===== src/rtl/clken_stream_bridge_if.sv =====
// Signal bundle between a full-rate byte producer, the bridge, and a cpu_clken-gated consumer.
// The master side drives the producer and consumer controls; the slave side is the bridge.
interface clken_stream_bridge_if #(
  parameter int AW = 2
);
  logic          cpu_clken;
  logic [7:0]    in_data;
  logic          in_valid;
  logic          in_ready;
  logic [7:0]    out_data;
  logic          out_valid;
  logic          out_ack;
  logic          overflow;
  logic          ovf_clear;
  logic [AW:0]   level;

  modport master (
    output cpu_clken, in_data, in_valid, out_ack, ovf_clear,
    input  in_ready, out_data, out_valid, overflow, level
  );

  modport slave (
    input  cpu_clken, in_data, in_valid, out_ack, ovf_clear,
    output in_ready, out_data, out_valid, overflow, level
  );
endinterface


===== src/rtl/clken_stream_bridge.sv =====
// Byte FIFO from a full-rate producer to an output register that only changes on cpu_clken edges.
// Bytes offered while the FIFO is full are dropped and latch the sticky overflow flag.
module clken_stream_bridge #(
  parameter int DEPTH = 4,
  parameter int AW    = 2
) (
  input  logic                 sys_clock,
  input  logic                 reset,
  clken_stream_bridge_if.slave bus
);

  typedef enum logic {
    ST_EMPTY = 1'b0,
    ST_FULL  = 1'b1
  } out_state_e;

  localparam logic [AW:0] L_DEPTH = (AW+1)'(DEPTH);

  logic [7:0]    r_mem [DEPTH];
  logic [AW-1:0] r_wr_ptr;
  logic [AW-1:0] r_rd_ptr;
  logic [AW:0]   r_level;
  logic [7:0]    r_out_data;
  logic          r_overflow;
  out_state_e    r_state;
  out_state_e    w_state_nxt;

  logic w_in_ready;
  logic w_push;
  logic w_refuse;
  logic w_fifo_nempty;
  logic w_pop;
  logic w_out_valid;

  // Ready comes from registered occupancy only, so a same-cycle pop never frees a slot early.
  assign w_in_ready    = (r_level != L_DEPTH);
  assign w_push        = bus.in_valid && w_in_ready;
  assign w_refuse      = bus.in_valid && !w_in_ready;
  assign w_fifo_nempty = (r_level != '0);

  always_ff @(posedge sys_clock) begin
    if (reset) begin
      r_state <= ST_EMPTY;
    end else begin
      r_state <= w_state_nxt;
    end
  end

  always_comb begin
    w_state_nxt = r_state;
    if (bus.cpu_clken) begin
      case (r_state)
        ST_EMPTY: if (w_fifo_nempty) w_state_nxt = ST_FULL;
        ST_FULL:  if (bus.out_ack && !w_fifo_nempty) w_state_nxt = ST_EMPTY;
      endcase
    end
  end

  // A FULL register with ack and a waiting byte reloads in place, giving a gapless handoff.
  always_comb begin
    w_out_valid = 1'b0;
    w_pop       = 1'b0;
    case (r_state)
      ST_EMPTY: begin
        w_pop = bus.cpu_clken && w_fifo_nempty;
      end
      ST_FULL: begin
        w_out_valid = 1'b1;
        w_pop       = bus.cpu_clken && bus.out_ack && w_fifo_nempty;
      end
    endcase
  end

  always_ff @(posedge sys_clock) begin
    if (w_push) begin
      r_mem[r_wr_ptr] <= bus.in_data;
    end
  end

  always_ff @(posedge sys_clock) begin
    if (reset) begin
      r_wr_ptr <= '0;
      r_rd_ptr <= '0;
      r_level  <= '0;
    end else begin
      if (w_push) r_wr_ptr <= r_wr_ptr + 1'b1;
      if (w_pop)  r_rd_ptr <= r_rd_ptr + 1'b1;
      case ({w_push, w_pop})
        2'b10:   r_level <= r_level + 1'b1;
        2'b01:   r_level <= r_level - 1'b1;
        default: r_level <= r_level;
      endcase
    end
  end

  // Going EMPTY leaves the last byte visible on out_data.
  always_ff @(posedge sys_clock) begin
    if (reset) begin
      r_out_data <= 8'h00;
    end else if (w_pop) begin
      r_out_data <= r_mem[r_rd_ptr];
    end
  end

  always_ff @(posedge sys_clock) begin
    if (reset) begin
      r_overflow <= 1'b0;
    end else if (w_refuse) begin
      r_overflow <= 1'b1;
    end else if (bus.ovf_clear) begin
      r_overflow <= 1'b0;
    end
  end

  assign bus.in_ready  = w_in_ready;
  assign bus.out_data  = r_out_data;
  assign bus.out_valid = w_out_valid;
  assign bus.overflow  = r_overflow;
  assign bus.level     = r_level;

endmodule


===== src/flat_wrapper.sv =====
// flat-port wrapper written by rule: the top's interface ports become plain ports
module clken_stream_bridge_flat 
#(
  parameter int DEPTH = 4,
  parameter int AW    = 2
)
  (sys_clock, reset, bus_cpu_clken, bus_in_data, bus_in_valid, bus_out_ack, bus_ovf_clear, bus_in_ready, bus_out_data, bus_out_valid, bus_overflow, bus_level);
  clken_stream_bridge_if #(.AW(AW)) bus_i ();
  input  logic sys_clock;
  input  logic reset;
  input wire logic [$bits(bus_i.cpu_clken)-1:0] bus_cpu_clken;
  input wire logic [$bits(bus_i.in_data)-1:0] bus_in_data;
  input wire logic [$bits(bus_i.in_valid)-1:0] bus_in_valid;
  input wire logic [$bits(bus_i.out_ack)-1:0] bus_out_ack;
  input wire logic [$bits(bus_i.ovf_clear)-1:0] bus_ovf_clear;
  output wire logic [$bits(bus_i.in_ready)-1:0] bus_in_ready;
  output wire logic [$bits(bus_i.out_data)-1:0] bus_out_data;
  output wire logic [$bits(bus_i.out_valid)-1:0] bus_out_valid;
  output wire logic [$bits(bus_i.overflow)-1:0] bus_overflow;
  output wire logic [$bits(bus_i.level)-1:0] bus_level;
  assign bus_i.cpu_clken = bus_cpu_clken;
  assign bus_i.in_data = bus_in_data;
  assign bus_i.in_valid = bus_in_valid;
  assign bus_i.out_ack = bus_out_ack;
  assign bus_i.ovf_clear = bus_ovf_clear;
  assign bus_in_ready = bus_i.in_ready;
  assign bus_out_data = bus_i.out_data;
  assign bus_out_valid = bus_i.out_valid;
  assign bus_overflow = bus_i.overflow;
  assign bus_level = bus_i.level;
  clken_stream_bridge #(.DEPTH(DEPTH), .AW(AW)) u_core (.sys_clock(sys_clock), .reset(reset), .bus(bus_i));
endmodule

===== config.mk =====
export PLATFORM = asap7
export DESIGN_NAME = clken_stream_bridge_flat
export DESIGN_NICKNAME = d
export VERILOG_FILES = /design/src/rtl/clken_stream_bridge_if.sv /design/src/rtl/clken_stream_bridge.sv /design/src/flat_wrapper.sv
export SDC_FILE = /design/constraint.sdc
export NUM_CORES = 1
export LEC_CHECK = 0
export BUFFER_PORTS_ARGS = -buffer_cell BUFx4_ASAP7_75t_R
export CAP_MARGIN = 15
export CELL_PAD_IN_SITES_DETAIL_PLACEMENT = 1
export CELL_PAD_IN_SITES_GLOBAL_PLACEMENT = 1
export CORE_ASPECT_RATIO = 2
export CORE_MARGIN = 1
export CORE_UTILIZATION = 44
export CORNER = TC
export DETAILED_ROUTE_END_ITERATION = 7
export PLACE_DENSITY_LB_ADDON = 0.12
export RECOVER_POWER = 25
export SYNTH_ARGS = -nofsm -noshare
export SYNTH_HDL_FRONTEND = slang
export SYNTH_SLANG_ARGS = --single-unit

===== constraint.sdc =====
# times in ps, capacitances in fF
create_clock -name sys_clock -period 254 [get_ports sys_clock]
set_input_delay 25.4 -clock sys_clock [delete_from_list [all_inputs] [get_ports sys_clock]]
set_output_delay 25.4 -clock sys_clock [all_outputs]
set_load 3 [all_outputs]

### Word-level counts from Yosys, hierarchy flattened

Memory sizes are Yosys's and may differ from the RTL's. A register that Yosys moved wholly into a read port is not among the register bits.
Index checks and enable logic that the tools add are counted.
W data, S select, Z words.

| cells by class | value |
|---|---|
| $add $sub $neg | 4 |
| $mul | 0 |
| divide/modulo/power cells | 0 |
| order comparisons | 0 |
| eq/ne operators | 3 |
| shift-type cells | 0 |
| multiplexer cells | 10 |
| bitwise logic cells | 1 |
| reductions and logical operators | 11 |

Operators with widths:

| operator | count |
|---|---|
| $mux W1 | 7 |
| $logic_and A1 B1 Y1 | 6 |
| $pmux W3 S2 | 1 |
| $add A2 B1 Y2 const B | 2 |
| $pmux W1 S2 | 2 |
| $reduce_bool A2 Y1 | 2 |
| $add A3 B1 Y3 const B | 1 |
| $ne A3 B3 Y1 const B | 1 |
| $reduce_bool A3 Y1 | 1 |
| $sub A3 B1 Y3 const B | 1 |
| $eq A2 B1 Y1 const B | 1 |
| $eq A2 B2 Y1 const B | 1 |
| $logic_not A1 Y1 | 2 |
| $not A1 Y1 | 1 |

| storage, ports and cells | value |
|---|---|
| register bits | 9 |
| latch bits | 0 |
| bits in writable memories | 32 |
| bits in read-only memories | 0 |
| input port bits | 14 |
| word-level logic and storage cells | 35 |
| memories kept | 1 |

Memories:

| memory | depth | width | read ports | clocked after Yosys merged registers in | write ports | RTL line | source |
|---|---|---|---|---|---|---|---|
| u_core.r_mem | 4 | 8 | 1 | 1 | 1 | clken_stream_bridge.sv:19 | `logic [7:0] r_mem [DEPTH];` |

### Longest topological paths before layout

Gate-level depths: netlist (run 1).

| depth | value |
|---|---|
| depth after elaboration | 5 |
| gate-level depth with buffers | 8 |

### Least setup slack after synthesis (run 1)

Ideal clock, no wire load.

| timing | value |
|---|---|
| path type | reg2reg |
| start point | register u_core.r_level[1] (netlist: u_core.bus.level[1]) |
| end point | memory u_core.r_mem[0][5] |
| arrival | 224.6 ps |
| slack | 23.7 ps |
| stages on the path, launching flop included | 8 |
| period minus slack after synthesis | 230.3 ps |
| cells stage by stage | DFFHQNx1 NAND2x2 OA21x2 AND3x1 BUFx6f BUFx12f NOR2x1 AO21x2 |

| on the way | value |
|---|---|
| longest elaborated chain between the ends | 4 |

RTL lines:

| what | RTL line | source |
|---|---|---|
| start: declaration | clken_stream_bridge.sv:22 | `logic [AW:0] r_level;` |
| start signal: assignment | clken_stream_bridge.sv:89 | `2'b10: r_level <= r_level + 1'b1;` |
| start signal: assignment | clken_stream_bridge.sv:90 | `2'b01: r_level <= r_level - 1'b1;` |
| start signal: assignment | clken_stream_bridge.sv:91 | `default: r_level <= r_level;` |
| $ne A3 B3 Y1 | clken_stream_bridge.sv:36 | `assign w_in_ready = (r_level != L_DEPTH);` |
| $logic_and A1 B1 Y1 | clken_stream_bridge.sv:37 | `assign w_push = bus.in_valid && w_in_ready;` |
| $mux W1 | clken_stream_bridge.sv:75 | `if (w_push) begin` |
| $mux W1 (not written as such) | clken_stream_bridge.sv:76 | `r_mem[r_wr_ptr] <= bus.in_data;` |
| end: declaration | clken_stream_bridge.sv:19 |  |

Every way passes these cells.

### Final worst setup path (run 1)

| timing | value |
|---|---|
| start point | register u_core.r_state |
| end point | register u_core.r_out_data[5] (netlist: u_core.bus.out_data[5]), read port of u_core.r_mem |

| on the way | value |
|---|---|
| longest elaborated chain between the ends | 2 |

RTL lines:

| what | RTL line | source |
|---|---|---|
| start: declaration | clken_stream_bridge.sv:25 | `out_state_e r_state;` |
| start signal: assignment | clken_stream_bridge.sv:45 | `r_state <= w_state_nxt;` |
| $not A1 Y1 | clken_stream_bridge.sv:63 | `case (r_state)` |
| $pmux W1 S2 * | clken_stream_bridge.sv:63 |  |
| end: declaration | clken_stream_bridge.sv:23 | `logic [7:0] r_out_data;` |

Every way passes the cells marked *; elsewhere a longest branch is shown, timed or not.
A chain may end at the register's enable or synchronous reset.

==> impl_metrics.ini, run 1 <==
[timing]
slew_headroom_pct = 73.0
worst_pin_slew_ps = 86.3
whs_ps = 12.0
fmax_mhz = 4250
layout_worst_path_cycle_share_pct = 92.6
rsz0062_at_grt = no
fin_crit_ps = 235
slew_viol_final = 0
tns_ps = 0
hold_viol = 0
setup_slack_ps = 18.8
finalSetupViolCount = 0
fin_worst_skew_ps = 3.35

[logic_synthesis]
synth_top_area_share_pct = 44.1
ys_ff_latch = 49
seq_area_frac_synth_pct = 44.1
postSynthCellCount = 249
synth_ff_type = DFFHQNx1
netlist_area_sq_um = 32.4
synth.most_common_cell = DFFHQNx1
ys_top_cells_by_area = DFFHQNx1, NOR2x1, OA211x2, AO21x1, INVx1
synth_fp_nets = 263
synth_area_per_cell_sq_um = 0.130
async_reset_ff_share_pct = 0
synth_common_cells = DFFHQNx1, NOR2x1, INVx1
yosysUniqueCellTypes = 26
yosys.area.top_type = DFFHQNx1
ys_warn_count = 1

[hold_path]
hp-class = input port to flop
min_path_cells = 4
hp-start = bus_ovf_clear
whs_endpoint = u_core.bus.overflow

[place]
gp_congestion = 0.518
dp_slack_ps = 19.1
dp_cells = 358
io_buffer_count = 27
dp_hpwl_um = 415

[clocking]
cts.repair.resized = 0
clk_pin_slew_ps = 25
post-cts-setup-buffers = 0
cts_made_buffers = 5
cts-root-buf = BUFx4
clock_tree.buffer_depth = 2
htreeDepth = 2
cts.sinks = 49
cts_tree = done
clock_latency_ps = 58

[worst_setup_path]
reg2regPathDepth = 5
cp_max_fo = 10
r2r-end = u_core.bus.out_data[5]
startpoint_type = flop
r2r_start = u_core.r_state
crit_arrival_ps = 291
rrSetupSlack_ps = 19
worstSetupEndpointType = flop
path_class = flop to flop
required_ps = 310

[pwr]
p_total_mw = 0.760
internal_power_mw = 0.538
swShare_pct = 29.3
power_switching_mw = 0.223
p_clk_share_pct = 15.2
irDropWorstVdd_mv = 3.17
powerDensity_nw_per_um2 = 19900
power_frac_seq_pct = 51.1
power.leakage_nw = 31.9
p_comb_share_pct = 33.6

[job]
max_cap_viol_count = 0

[floorplanning]
initial_core_util_pct = 45.5
die_h_um = 14.1
die_x_um = 8.07
io_pins = 28
coreArea_sq_um = 71.2
die_area_sq_um = 114
rows = 44

[global_routing]
grt_pass1_wl_um = 938
grt_pass1_vias = 2100
grt_overflow = 0
grt_max_degree = 30
track_usage_pct = 6.53

[drt]
dr.pass1.iters = 2
via_per_inst = 5.48
vias = 2067
drt-wirelength-per-cell_um = 1.49
totalWireLength_um = 560
drt_iter0_markers = 23
ant_nets = 0
drc = 0

[final_layout]
fin_nets = 302
antenna_cells = 0
drive_gt1_share_pct = 34.6
fin_cells = 377
area_delta_synth_final_pct = 18.2

[run_status]
status = completed
-- cell usage in the layout, fill, tap and decap left out, types with 3 or more instances in the layout --
cell / netlist / routed
NOR2x1: 35 / 35
AO21x2: 4 / 4
AND2x2: 6 / 6
OR3x1: 13 / 13
XNOR2x2: 4 / 4
BUFx4: 0 / 32
INVx1: 34 / 35
DFFHQNx1: 49 / 49
OA21x2: 3 / 3
AO21x1: 30 / 30
BUFx2: 4 / 15
AND3x1: 6 / 6
OA211x2: 23 / 23
NAND2x1: 16 / 16
BUFx3: 5 / 6
-- worst max-delay path, stage by stage, from the launching register on --
cell and delay [ps]:
DFFHQNx1 61, OA21x2 36, OAI21x1 37, BUFx3 37, OR3x1 29, OA211x2 35
-- power by group through the flow --
stage	clock network, mW	registers (mW)	logic [mW]
3_5_place_dp	0	0.399	0.255
6_report	0.116	0.389	0.256
2_1_floorplan	0	0.396	0.217
4_1_cts	0.118	0.389	0.259
3_3_place_gp	0	0.398	0.253
5_1_grt	0.123	0.393	0.271
-- final cells by class --
class                           instances  area, sq um
Sequential cell                        49         14.3
Fill cell                             518         32.9
Tap cell                               88         2.57
Timing Repair Buffer                   46         4.30
Multi-Input combinational cell        151         14.9
Inverter                               35         1.53
Clock buffer                            8        0.729
-- sequential cells by signal (all words and copies together) (netlist names) --
name	count
u_core.bus.level	3
u_core.bus.out_data	8
u_core.bus.overflow	1
u_core.r_mem	32
u_core.r_rd_ptr	2
u_core.r_state	1
u_core.r_wr_ptr	2
-- how the worst max path moves through the flow --
| stage | startpoint | end | slack, ps | depth (start not counted) |
|---|---|---|---|---|
| floorplan | u_core.bus.level[1] | u_core.r_mem[0][5] | 24 | 7 |
| global placement | u_core.r_state | u_core.bus.level[0] | 22 | 5 |
| detailed placement | u_core.r_state | u_core.bus.level[0] | 19 | 5 |
| CTS | u_core.r_state | u_core.bus.level[0] | 17 | 5 |
| global route | u_core.r_state | u_core.bus.out_data[6] | 9 | 5 |
| finish | u_core.r_state | u_core.bus.out_data[5] | 19 | 5 |
-- kinds of logic (layout without fill, tap and decap cells) --
| group | count (synthesis) | count (layout) | synth area share, % |
|---|---|---|---|
| AOI/OAI and AO/OA | 65 | 65 | 20.9 |
| buffers and inverters | 49 | 89 | 10.0 |
| xor gates and xnor gates | 5 | 5 | 2.48 |
| DFF | 49 | 49 | 44.1 |
| and+or+nand+nor | 81 | 81 | 22.5 |
-- metal layers --
metal	global-route usage [%]	vias to the layer above	routed length [um]
M7	0	-	0
M6	0	0	0
M5	2.86	0	19
M4	1.87	17	19
M3	14.8	43	302
M2	11.9	1118	219
M1	-	889	-
-- repair_timing --
item / 4_1_cts / 5_1_grt
hold buffers: 11 / 0
setup endpoints to repair: 0 / 0
endpoints found under the hold margin: 34 / 0
-- metrics by stage --
step / instance area, sq um / util [%]
2_1_floorplan: 32.4 / -
3_3_place_gp: 36.8 / 51.6
3_5_place_dp: 36.8 / 51.6
4_1_cts: 38.3 / 53.8
5_1_grt: 38.3 / 53.7
6_report: 38.3 / 53.7
Note: power is estimated with default switching activity, not from simulation.
==> run 2, diff against run 1 <==
--- a/config.mk
+++ b/config.mk
@@ -11,7 +11,7 @@
 export CELL_PAD_IN_SITES_GLOBAL_PLACEMENT = 1
 export CORE_ASPECT_RATIO = 2
 export CORE_MARGIN = 1
-export CORE_UTILIZATION = 44
+export CORE_UTILIZATION = 46
 export CORNER = TC
 export DETAILED_ROUTE_END_ITERATION = 7
 export PLACE_DENSITY_LB_ADDON = 0.12
==> impl_metrics.ini, run 2 (synthesis results as in run 1) <==
[worst_setup_path]
path_class = flop to output pin
path_cells = BUFx3, INVx1, BUFx4
rrSetupSlack_ps = 25
r2r_start = u_core.bus.level[0]
critPathSlowestCell = DFFHQNx1
r2r-end = u_core.r_mem[2][7]
setup.worst_path.start = u_core.bus.level[0]
worstSetupEndpointType = output pin
crit_end = bus_level[0]
max_stage_delay_ps = 63
reg2regPathDepth = 6
startpoint_type = flop
required_ps = 229
cp_max_fo = 6
crit_arrival_ps = 207

[clocking]
cts_made_buffers = 5
post-cts-setup-buffers = 0
clock_latency_ps = 58
htreeDepth = 2
clock_tree.buffer_depth = 2
cts.sinks = 49
cts_tree = done
clk_pin_slew_ps = 26
hold_buffers = 11
cts-root-buf = BUFx4
cts.repair.resized = 0

[pwr]
power_frac_seq_pct = 51.1
power_switching_mw = 0.223
p_clk_share_pct = 15.0
p_comb_share_pct = 33.9
internal_power_mw = 0.538
swShare_pct = 29.3
power.leakage_nw = 32.1
powerDensity_nw_per_um2 = 19900
irDropWorstVdd_mv = 11.5

[timing]
fmax_mhz = 4310
slew_viol_final = 0
slew_headroom_pct = 72.7
worst_pin_slew_ps = 87.5
rsz0062_at_grt = no
tns_ps = 0
finalSetupViolCount = 0
hold_viol = 0
layout_worst_path_cycle_share_pct = 91.4
fin_crit_ps = 232
fin_worst_skew_ps = 3.20

[final_layout]
largest_reg_flops = 32
final_common_cell = DFFHQNx1
drive_gt1_share_pct = 34.6
top_register = u_core.r_mem
fin_nets = 303
final_cell_mix = DFFHQNx1, INVx1, NOR2x1
final_area_sq_um = 38.3
antenna_cells = 0
area_delta_synth_final_pct = 18.2

[drt]
drt-wirelength-per-cell_um = 1.52
drt_iter0_markers = 32
vias = 2094
drc = 0
totalWireLength_um = 569
ant_nets = 0
wl_m3_um = 316
dr.pass1.iters = 2
via_per_inst = 5.58
route.m4.wl_um = 23
wl_m2_um = 208

[floorplanning]
io_pins = 28
die_h_um = 13.9
die_area_sq_um = 110
initial_core_util_pct = 47.4
coreArea_sq_um = 68.3
die_x_um = 7.93
rows = 43

[global_routing]
grt_max_degree = 30
grt_pass1_vias = 2120
grt_overflow = 0
track_usage_pct = 6.93
grt_pass1_wl_um = 939

[run_status]
status = completed

[hold_path]
min_path_cells = 3
hp-class = input port to flop

[place]
dp_hpwl_um = 434
gp_congestion = 0.495
io_buffer_count = 27
dpl_cell_area_sq_um = 36.8

[job]
max_cap_viol_count = 0
## run 2: cell types whose count changed in the layout (fill, tap and decap cells not counted)
cell and delta:
BUFx2 -2, BUFx3 +1, BUFx4f +1
## run 2: per-stage QoR
step	setup slack, ps	utilization, %	power [mW]	instances	hold slack (ps)
global route	10.9	56.0	0.790	375	9.38
finish	21.9	56.0	0.762	375	12.5
global placement	32.7	53.9	0.652	357	47.5
detailed placement	27.8	53.9	0.657	357	48.0
floorplan	23.7	-	0.613	249	22.6
CTS	20.5	56.0	0.768	375	11.3
## run 2: final cells by class
cell class,count,area [sq um]
Clock buffer,7,0.700
Inverter,35,1.53
Multi-Input combinational cell,151,14.9
Tap cell,86,2.51
Sequential cell,49,14.3
Fill cell,519,30.1
Timing Repair Buffer,47,4.39
## run 2: worst min-delay path by stage
stage / startpoint / end / slack (ps)
final: bus_in_data[5] / u_core.r_mem[1][5] / 13
after global routing: bus_in_data[2] / u_core.r_mem[3][2] / 9
after CTS: bus_in_data[1] / u_core.r_mem[2][1] / 11
after detailed placement: reset / u_core.bus.overflow / 48
after global placement: reset / u_core.bus.overflow / 47
after floorplan: reset / u_core.bus.overflow / 23
## run 2: layer usage
layer	vias up	part of all wire (%)	global-route usage, %
M3	58	56	15.7
M6	0	0	0
M1	890	-	-
M7	-	0	0
M5	0	3.7	3.06
M2	1131	37	12.6
M4	15	4.0	1.93
## run 2: power groups by stage
| stage | combinational, mW | sequential [mW] | clock, mW |
|---|---|---|---|
| 2_1_floorplan | 0.217 | 0.396 | 0 |
| 3_3_place_gp | 0.253 | 0.399 | 0 |
| 3_5_place_dp | 0.257 | 0.400 | 0 |
| 4_1_cts | 0.261 | 0.390 | 0.117 |
| 5_1_grt | 0.272 | 0.394 | 0.123 |
| 6_report | 0.258 | 0.389 | 0.114 |
## run 2: critical path: cells and delay by family, from the launching register on
family                 cells  cell delay [ps]
buffers and inverters      3               85
DFF                        1               63
==> run 3, diff against run 2 <==
--- a/config.mk
+++ b/config.mk
@@ -11,8 +11,9 @@
 export CELL_PAD_IN_SITES_GLOBAL_PLACEMENT = 1
 export CORE_ASPECT_RATIO = 2
 export CORE_MARGIN = 1
-export CORE_UTILIZATION = 46
+export CORE_UTILIZATION = 48
 export CORNER = TC
+export CTS_BUF_LIST = BUFx8_ASAP7_75t_R
 export DETAILED_ROUTE_END_ITERATION = 7
 export PLACE_DENSITY_LB_ADDON = 0.12
 export RECOVER_POWER = 25
==> constraint.sdc (replaced) <==
# times in ps, capacitances in fF
create_clock -name sys_clock -period 254 [get_ports sys_clock]
set_input_delay 25.4 -clock sys_clock [delete_from_list [all_inputs] [get_ports sys_clock]]
set_output_delay 25.4 -clock sys_clock [all_outputs]
set_load 0.5 [all_outputs]
==> impl_metrics.ini, run 3 (synthesis results as in run 1) <==
[run_status]
status = completed

[final_layout]
antenna_cells = 0
drive_gt1_share_pct = 32.3
fin_nets = 292
final_cell_mix = DFFHQNx1, INVx1, NOR2x1
area_delta_synth_final_pct = 17.6
top_register = u_core.r_mem
final_common_cell = DFFHQNx1
largest_reg_flops = 32
final_core_util_pct = 58.1

[clocking]
post-cts-setup-buffers = 0
cts_made_buffers = 5
htreeDepth = 2
clock_latency_ps = 49
cts_tree = done
cts-root-buf = BUFx8
clock_tree.buffer_depth = 2
cts.sinks = 49
clk_pin_slew_ps = 17

[hold_path]
whs_endpoint = u_core.bus.overflow
hp-class = input port to flop
min_path_cells = 3
hp-start = bus_ovf_clear

[place]
dp_hpwl_um = 433
gp_congestion = 0.495
io_buffer_count = 27

[worst_setup_path]
cp.buffers_inverters = 0
startpoint_type = flop
crit_family = XOR/XNOR gates
r2r-end = u_core.bus.level[0]
worstSetupEndpointType = flop
max_stage_delay_ps = 58
crit_arrival_ps = 281
path_class = flop to flop
path_cells = OA21x2, OAI21x1, XOR2x2, XNOR2x2, AND2x2
required_ps = 299
critPathSlowestCell = DFFHQNx1
cp_max_fo = 10
r2r_start = u_core.r_state
rrSetupSlack_ps = 18
reg2regPathDepth = 5

[timing]
slew_headroom_pct = 74.1
rsz0062_at_grt = no
fmax_mhz = 4240
worst_pin_slew_ps = 83.0
hold_viol = 0
slew_viol_final = 0
finalSetupViolCount = 0
fin_crit_ps = 236
layout_worst_path_cycle_share_pct = 92.9
fin_worst_skew_ps = 2.38
tns_ps = 0

[floorplanning]
die_x_um = 7.81
io_pins = 28
coreArea_sq_um = 65.5
die_h_um = 13.6
die_area_sq_um = 106
rows = 42
initial_core_util_pct = 49.4

[drt]
via_per_inst = 5.52
totalWireLength_um = 555
drt_iter0_markers = 26
drt-wirelength-per-cell_um = 1.53
vias = 2004
ant_nets = 0
dr.pass1.iters = 2
drc = 0

[pwr]
powerDensity_nw_per_um2 = 21100
irDropWorstVdd_mv = 13.9
power.leakage_nw = 32.3

[global_routing]
grt_pass1_vias = 2011
track_usage_pct = 6.88
grt_overflow = 0
grt_max_degree = 30
grt_pass1_wl_um = 901

[job]
max_cap_viol_count = 0
[run 3: cell count changes in the layout (fill, tap and decap cells not counted), sizes merged]
cell	previous run	this run
BUF	54	43
INV	35	36
[run 3: metrics by stage]
stage / hold WS, ps / instance area (sq um) / cells / total power, mW / setup slack (ps)
finish: 7.06 / 38.1 / 363 / 0.802 / 18.1
global route: 5.58 / 38.1 / 363 / 0.830 / 12.5
CTS: 6.52 / 38.1 / 363 / 0.809 / 18.1
detailed placement: 47.6 / 36.8 / 354 / 0.646 / 19.7
global placement: 47.6 / 36.8 / 354 / 0.641 / 22.1
floorplan: 22.6 / 32.4 / 249 / 0.603 / 23.7
[run 3: timing repair]
item,in CTS,in global routing
resized for setup,0,0
setup endpoints to repair,0,0
endpoints found under the hold margin,1,0
hold buffers,1,0
[run 3: area by class of cell]
cell class | count | area, sq um
timing repair buffer | 36 | 3.67
inverter | 35 | 1.53
sequential | 49 | 14.3
clock buffer | 7 | 1.22
clock inverter | 1 | 0.0583
multi-input combinational | 151 | 14.9
tap | 84 | 2.45
fill | 486 | 27.4
[run 3: layer usage]
metal	share of wire, %	track usage [%]	up-vias	wire length, um
M6	0	0	0	0
M7	0	0	-	0
M5	2.7	2.44	0	15
M3	56	15.9	50	312
M2	36	12.5	1071	200
M4	4.9	2.32	14	27
M1	-	-	869	-
[run 3: how the worst max path moves through the flow]
stage	start	to	slack (ps)	depth (start not counted)
floorplan	u_core.bus.level[1]	u_core.r_mem[0][5]	24	7
global placement	u_core.r_state	u_core.bus.level[0]	22	5
detailed placement	u_core.r_state	u_core.bus.level[0]	20	5
CTS	u_core.r_state	u_core.bus.level[0]	18	5
global route	u_core.r_state	u_core.bus.out_data[1]	12	5
finish	u_core.r_state	u_core.bus.level[0]	18	5
[run 3: tightest hold or removal path, delay by kind of cell]
kind                   cells  cell delay (ps)
AO/OA/AOI/OAI              1               17
buffers and inverters      1               19
AND/OR/NAND/NOR            1                8
[run 3: report_power, final]
group	leakage [nW]	internal, mW	total (mW)	switching (mW)
clock network	1.72	0.0945	0.167	0.0722
registers	11.1	0.344	0.391	0.0464
logic	19.5	0.146	0.245	0.0990
